--- src/rtl/aes_key_expand_seq.sv ---
// AES key-schedule engine (128/192/256): one 32-bit word per cycle, round keys streamed as 128-bit beats.
// Latency: start at edge E0 -> rk[0] valid after E4; then one round key per 4 cycles without backpressure.
// Backpressure: generation freezes while a completed key waits on rk_ready=0; no beat is dropped.
// Optional: define AES_KEY_STORE_EN for an (NR+1)x128 round-key store with a registered read port.
module aes_key_expand_seq #(
    parameter int KEY_BITS = 128
) (
    input  logic                clk,
    input  logic                rst_n,
    input  logic                start,
    input  logic [KEY_BITS-1:0] key_in,
    output logic                busy,
    output logic                rk_valid,
    input  logic                rk_ready,
    output logic [127:0]        rk_data,
    output logic [3:0]          rk_idx,
    output logic                done
`ifdef AES_KEY_STORE_EN
    ,
    input  logic [3:0]          rd_idx,
    output logic [127:0]        rd_data
`endif
);

    localparam int NK = KEY_BITS / 32;
    localparam int NR = NK + 6;
    localparam int NW = 4 * (NR + 1);
    localparam int IW = $clog2(NK);

    if (KEY_BITS != 128 && KEY_BITS != 192 && KEY_BITS != 256) begin : g_bad_key_bits
        $error("aes_key_expand_seq: KEY_BITS must be 128, 192 or 256");
    end

    typedef enum logic [1:0] {S_IDLE, S_RUN, S_FLUSH} state_t;

    state_t      state;
    logic [31:0] win [NK];      // sliding window of the last NK schedule words, win[0] oldest
    logic [5:0]  wcnt;          // index i of the next word to produce
    logic [2:0]  modcnt;        // i mod NK, kept as a wrapping counter
    logic [7:0]  rcon;
    logic [3:0]  grp;           // index of the round key being assembled
    logic [31:0] asm0, asm1, asm2;

    logic [31:0] newest, rot_in, sub_out, tmp, gen_word;
    logic        out_free, step, hs;

    function automatic logic [7:0] xtime(input logic [7:0] a);
        return {a[6:0], 1'b0} ^ (a[7] ? 8'h1b : 8'h00);
    endfunction

    function automatic logic [7:0] gf_mul(input logic [7:0] a, input logic [7:0] b);
        logic [7:0] p;
        logic [7:0] x;
        p = 8'h00;
        x = a;
        for (int k = 0; k < 8; k++) begin
            if (b[k]) p = p ^ x;
            x = xtime(x);
        end
        return p;
    endfunction

    // S-box as multiplicative inverse (x^254 by an addition chain) followed by the affine map
    function automatic logic [7:0] sbox(input logic [7:0] x);
        logic [7:0] x2, x3, x6, x12, x15, x30, x60, x120, x240, x252, b;
        x2   = gf_mul(x, x);
        x3   = gf_mul(x2, x);
        x6   = gf_mul(x3, x3);
        x12  = gf_mul(x6, x6);
        x15  = gf_mul(x12, x3);
        x30  = gf_mul(x15, x15);
        x60  = gf_mul(x30, x30);
        x120 = gf_mul(x60, x60);
        x240 = gf_mul(x120, x120);
        x252 = gf_mul(x240, x12);
        b    = gf_mul(x252, x2);
        return b ^ {b[6:0], b[7]} ^ {b[5:0], b[7:6]} ^ {b[4:0], b[7:5]} ^ {b[3:0], b[7:4]} ^ 8'h63;
    endfunction

    // Next schedule word; the single S-box bank serves both the RotWord and the NK=8 mid-window case
    always_comb begin
        newest   = win[NK-1];
        rot_in   = (modcnt == 3'd0) ? {newest[23:0], newest[31:24]} : newest;
        sub_out  = {sbox(rot_in[31:24]), sbox(rot_in[23:16]), sbox(rot_in[15:8]), sbox(rot_in[7:0])};
        tmp      = newest;
        if (modcnt == 3'd0)
            tmp = sub_out ^ {rcon, 24'h000000};
        else if (NK == 8 && modcnt == 3'd4)
            tmp = sub_out;
        if (wcnt < 6'(NK))
            gen_word = win[wcnt[IW-1:0]];
        else
            gen_word = win[0] ^ tmp;
    end

    // The fourth word of a group goes straight to the output register, so it may only be produced when that is free
    assign hs       = rk_valid && rk_ready;
    assign out_free = !rk_valid || rk_ready;
    assign step     = (state == S_RUN) && ((wcnt[1:0] != 2'd3) || out_free);

    // Control FSM, word generation, assembly and output register
    always_ff @(posedge clk or negedge rst_n) begin
        if (!rst_n) begin
            state    <= S_IDLE;
            busy     <= 1'b0;
            rk_valid <= 1'b0;
            rk_data  <= '0;
            rk_idx   <= '0;
            done     <= 1'b0;
            wcnt     <= '0;
            modcnt   <= '0;
            rcon     <= 8'h01;
            grp      <= '0;
            asm0     <= '0;
            asm1     <= '0;
            asm2     <= '0;
            for (int k = 0; k < NK; k++) win[k] <= '0;
        end else begin
            done <= 1'b0;
            if (hs) rk_valid <= 1'b0;
            case (state)
                S_IDLE: begin
                    if (start) begin
                        for (int k = 0; k < NK; k++) win[k] <= key_in[KEY_BITS-1-32*k -: 32];
                        busy   <= 1'b1;
                        wcnt   <= '0;
                        modcnt <= '0;
                        rcon   <= 8'h01;
                        grp    <= '0;
                        state  <= S_RUN;
                    end
                end
                S_RUN: begin
                    if (step) begin
                        wcnt   <= wcnt + 6'd1;
                        modcnt <= (modcnt == 3'(NK-1)) ? 3'd0 : modcnt + 3'd1;
                        if (wcnt >= 6'(NK)) begin
                            for (int k = 0; k < NK-1; k++) win[k] <= win[k+1];
                            win[NK-1] <= gen_word;
                            if (modcnt == 3'd0) rcon <= xtime(rcon);
                        end
                        case (wcnt[1:0])
                            2'd0: asm0 <= gen_word;
                            2'd1: asm1 <= gen_word;
                            2'd2: asm2 <= gen_word;
                            default: begin
                                rk_data  <= {asm0, asm1, asm2, gen_word};
                                rk_valid <= 1'b1;
                                rk_idx   <= grp;
                                grp      <= grp + 4'd1;
                                if (wcnt == 6'(NW-1)) state <= S_FLUSH;
                            end
                        endcase
                    end
                end
                S_FLUSH: begin
                    if (hs && rk_idx == 4'(NR)) begin
                        state <= S_IDLE;
                        busy  <= 1'b0;
                        done  <= 1'b1;
                    end
                end
                default: state <= S_IDLE;
            endcase
        end
    end

`ifdef AES_KEY_STORE_EN
    logic [127:0] store [NR+1];

    // Keep every accepted round key for later (e.g. reverse-order) reads; wiped by a new start
    always_ff @(posedge clk or negedge rst_n) begin
        if (!rst_n) begin
            for (int k = 0; k <= NR; k++) store[k] <= '0;
            rd_data <= '0;
        end else begin
            if (state == S_IDLE && start) begin
                for (int k = 0; k <= NR; k++) store[k] <= '0;
            end else if (hs) begin
                store[rk_idx] <= rk_data;
            end
            rd_data <= (rd_idx <= 4'(NR)) ? store[rd_idx] : '0;
        end
    end
`endif

endmodule

--- config.mk ---
export PLATFORM = ihp-sg13g2
export DESIGN_NAME = aes_key_expand_seq
export DESIGN_NICKNAME = d
export VERILOG_FILES = /design/src/rtl/aes_key_expand_seq.sv
export SDC_FILE = /design/constraint.sdc
export NUM_CORES = 2
export LEC_CHECK = 0
export ABC_AREA = 1
export BUFFER_PORTS_ARGS = -buffer_cell sg13g2_buf_2
export CAP_MARGIN = 5
export CORE_ASPECT_RATIO = 1.1
export CORE_MARGIN = 24
export CORE_UTILIZATION = 71
export DETAILED_ROUTE_END_ITERATION = 6
export PLACE_DENSITY = 0.95
export SLEW_MARGIN = 20
export SYNTH_ARGS = -nofsm -noshare
export SYNTH_HDL_FRONTEND = slang
export SYNTH_SLANG_ARGS = --single-unit
export TNS_END_PERCENT = 50
--- constraint.sdc ---
create_clock -name clk -period 16.02 [get_ports clk]
set_clock_uncertainty 0.1 [all_clocks]
set_input_delay 0.801 -clock clk [delete_from_list [all_inputs] [get_ports clk]]
set_output_delay 0.801 -clock clk [all_outputs]
set_load 0.005 [all_outputs]
==> impl_metrics.py <==
metrics = {
    "drt": {
        "drc_errors": 0,
        "detail-route-antenna-nets": 0,
        "vias": 70400,
        "viasPerCell": 6.80,
        "drtIter0Drc": 7381,
        "dr.pass1.iters": 6,
        "drt-wirelength-per-cell_um": 27.5,
        "wl_um": 285000,
    },
    "timing": {
        "tightestPinTransition_ns": 0.600,
        "max_freq_ghz": 0.0669,
        "hold_viol": 0,
        "period_share_pct": 93.3,
        "period_needed_ns": 14.95,
        "tns_ns": 0,
        "setup_ws_ns": 1.07,
        "whs_ns": 0.186,
        "relSlewSlack_pct": 76.1,
        "setup_viol": 0,
        "rsz0062_at_grt": "true",
        "slew_viol_final": 0,
        "drv_fanout": 0,
    },
    "synthesis": {
        "yosys.area.top_type": "dfrbpq_1",
        "synthSimpleGateAreaFrac_pct": 39.4,
        "netlist_area_sq_um": 125000,
        "synthTopCellsByArea": "dfrbpq_1 (15%), nand2_1 (14%), xnor2_1 (13%)",
        "synth-seq-cells": 382,
        "synth_xor_area_share_pct": 15.8,
        "synth_mux_area_share_pct": 0.355,
        "yosysSeqAreaShare_pct": 15.0,
        "post_synth_num_cell_types": 41,
        "yosysWarningCount": 1,
        "synth_comb_area_leader": "simple AND/OR/NAND/NOR gates",
        "synth_nets": 10400,
        "synth_compound_area_share_pct": 8.15,
        "syn_inst": 10300,
        "synth_area_per_cell_sq_um": 12.1,
        "synth_top_area_share_pct": 15.0,
        "synth-main-ff-cell": "dfrbpq_1",
    },
    "worst_setup_path": {
        "worst-r2r-cell-count": 122,
        "slowest_delay_ns": 0.27,
        "cp_max_fo": 8,
        "worstSetupStartpointType": "flop",
        "r2r-end": "asm0[15]$_DFFE_PN0P_",
        "cp.required_ns": 16.03,
        "worst_r2r_startpoint": "modcnt[0]$_DFFE_PN0P_",
        "criticalPathCategory": "reg2reg",
        "endpoint_kind": "flop",
        "crit_slowest_cell": "xnor2_1",
        "crit_arrival_ns": 14.96,
        "critical_path.most_common_cell": "nand2_2",
        "reg2reg_slack_ns": 1.07,
    },
    "finish": {
        "syn_to_final_growth_pct": -9.07,
        "fillers": 8582,
        "num-nets-final": 10500,
        "diodes": 0,
        "most-common-layout-cells": "nand2_1 (2423), nand2_2 (1149), xnor2_1 (1122)",
        "drive_gt1_share_pct": 18.8,
        "fin_area_sq_um": 113000,
        "layout_commonest_cell": "nand2_1",
    },
    "floorplan": {
        "io_pins": 267,
        "die_width_um": 448,
        "floorplan.initialDensity_pct": 71.9,
        "rows": 115,
        "coreArea_sq_um": 174000,
        "die_area_sq_um": 218000,
        "die_y_um": 488,
        "nWellTaps": 0,
    },
    "cts": {
        "htree_levels": 3,
        "root_buffer": "buf_16",
        "path_clk_slew_ns": 0.03,
        "numClockSinks": 382,
        "numCtsBuffers": 57,
        "cts_max_path_buffers": 3,
        "clk_latency_ns": 0.28,
        "cts_tree": "done",
    },
    "placed_design": {
        "hpwl_um": 224000,
        "portBuffers": 266,
        "globalplace.congestion": 0.588,
        "dpl-instance-area_sq_um": 111000,
        "pre_cts_slack_ns": 1.11,
    },
    "status": {
        "outcome": "completed",
    },
    "run": {
        "drv_cap": 0,
    },
    "global_routing": {
        "grt_pass1_wl_um": 437000,
        "grt_usage_pct": 16.1,
        "grt_max_degree": 9,
        "overflow": 0,
        "grt_pass1_vias": 63500,
        "antenna_found_initial": 0,
    },
    "min_path": {
        "hp-class": "reg2reg",
        "holdPathStages": 2,
        "min_from": "rk_data[83]$_DFFE_PN0P_",
        "worst_hold_path.endpoint": "rk_data[83]$_DFFE_PN0P_",
    },
}
==> worst max-delay path by stage <==
stage	cells after the start	endpoint	start	slack, ns
3_5_place_dp	119	asm0[10]$_DFFE_PN0P_	modcnt[0]$_DFFE_PN0P_	1.11
5_1_grt	131	asm0[15]$_DFFE_PN0P_	modcnt[0]$_DFFE_PN0P_	-0.10
6_report	122	asm0[15]$_DFFE_PN0P_	modcnt[0]$_DFFE_PN0P_	1.07
3_3_place_gp	116	asm1[14]$_DFFE_PN0P_	modcnt[0]$_DFFE_PN0P_	1.90
4_1_cts	118	asm0[11]$_DFFE_PN0P_	modcnt[0]$_DFFE_PN0P_	1.0
2_1_floorplan	138	rk_data[30]$_DFFE_PN0P_	modcnt[0]$_DFFE_PN0P_	5.08
==> cell type report <==
cell class | count | area (sq um) | area share (%)
clock buffers | 57 | 2590 | 2.28
clock inverters | 1 | 7.26 | 0.00640
inverters | 922 | 6260 | 5.52
multi-input cells | 8183 | 79500 | 70.1
flip-flops and latches | 382 | 18700 | 16.5
repair buffers | 809 | 6370 | 5.62
==> cell usage after synthesis (20+ instances only) <==
cell / n
nand2_1: 2427
nand2b_1: 159
nor2_1: 688
a21o_1: 44
xor2_1: 239
dfrbpq_1: 382
inv_8: 33
buf_1: 111
nor2b_1: 26
inv_1: 658
buf_8: 331
a21oi_1: 309
and2_1: 30
inv_2: 158
nand2b_2: 48
nand4_1: 25
nand2_2: 1145
buf_4: 94
inv_4: 67
xnor2_1: 1122
nor2_2: 99
buf_16: 218
mux2_1: 20
buf_2: 45
o21ai_1: 561
a21oi_2: 39
nand3_1: 1028
nand3b_1: 32
a22oi_1: 98
==> through the flow <==
step / cells / utilization [%]
after floorplan: 10300 / -
after global placement: 10300 / 63.7
after detailed placement: 10300 / 63.7
after CTS: 10300 / 65.2
after global routing: 10400 / 65.4
final: 10400 / 65.4
==> what timing repair did <==
action	in CTS	in global routing
gates resized for setup	0	9
endpoints found under the setup margin	0	122
hold buffers	0	0
setup buffers	0	40
==> worst max-delay path, delay by kind of cell, from the launching register on <==
kind,cells,cell delay (ns)
AOI/OAI and AO/OA,6,0.76
xor gates and xnor gates,15,2.69
buffers and inverters,17,3.07
DFF,1,0.23
and+or+nand+nor,84,7.91
==> flip-flops by register name, summed over array words and instances, names as in the netlist <==
register and flops:
wcnt 6, asm0 32, asm2 32, state 2, done 1, modcnt 3, rk_data 128, win 96
rcon 8, grp 4, rk_idx 4, newest 32, rk_valid 1, busy 1, asm1 32
==> layer usage <==
| metal | wire length [um] | track usage [%] | up-vias | share of wire, % |
|---|---|---|---|---|
| Metal1 | - | - | 32200 | - |
| Metal2 | 128000 | 41.0 | 31700 | 45 |
| Metal3 | 110000 | 22.1 | 6283 | 39 |
| Metal4 | 45100 | 3.50 | 192 | 16 |
| Metal5 | 1800 | 0.0910 | - | 0.63 |
==> cell families (layout without fill, tap and decap cells) <==
group,after synthesis,in the layout
xor gates and xnor gates,1361,1361
DFF,382,382
and+or+nand+nor,5741,5741
muxes,24,24
buffers and inverters,1723,1789
AOI/OAI and AO/OA,1057,1057
Power is not shown: default switching activity piles up to over one toggle a cycle in this logic, so the estimate is an artifact.
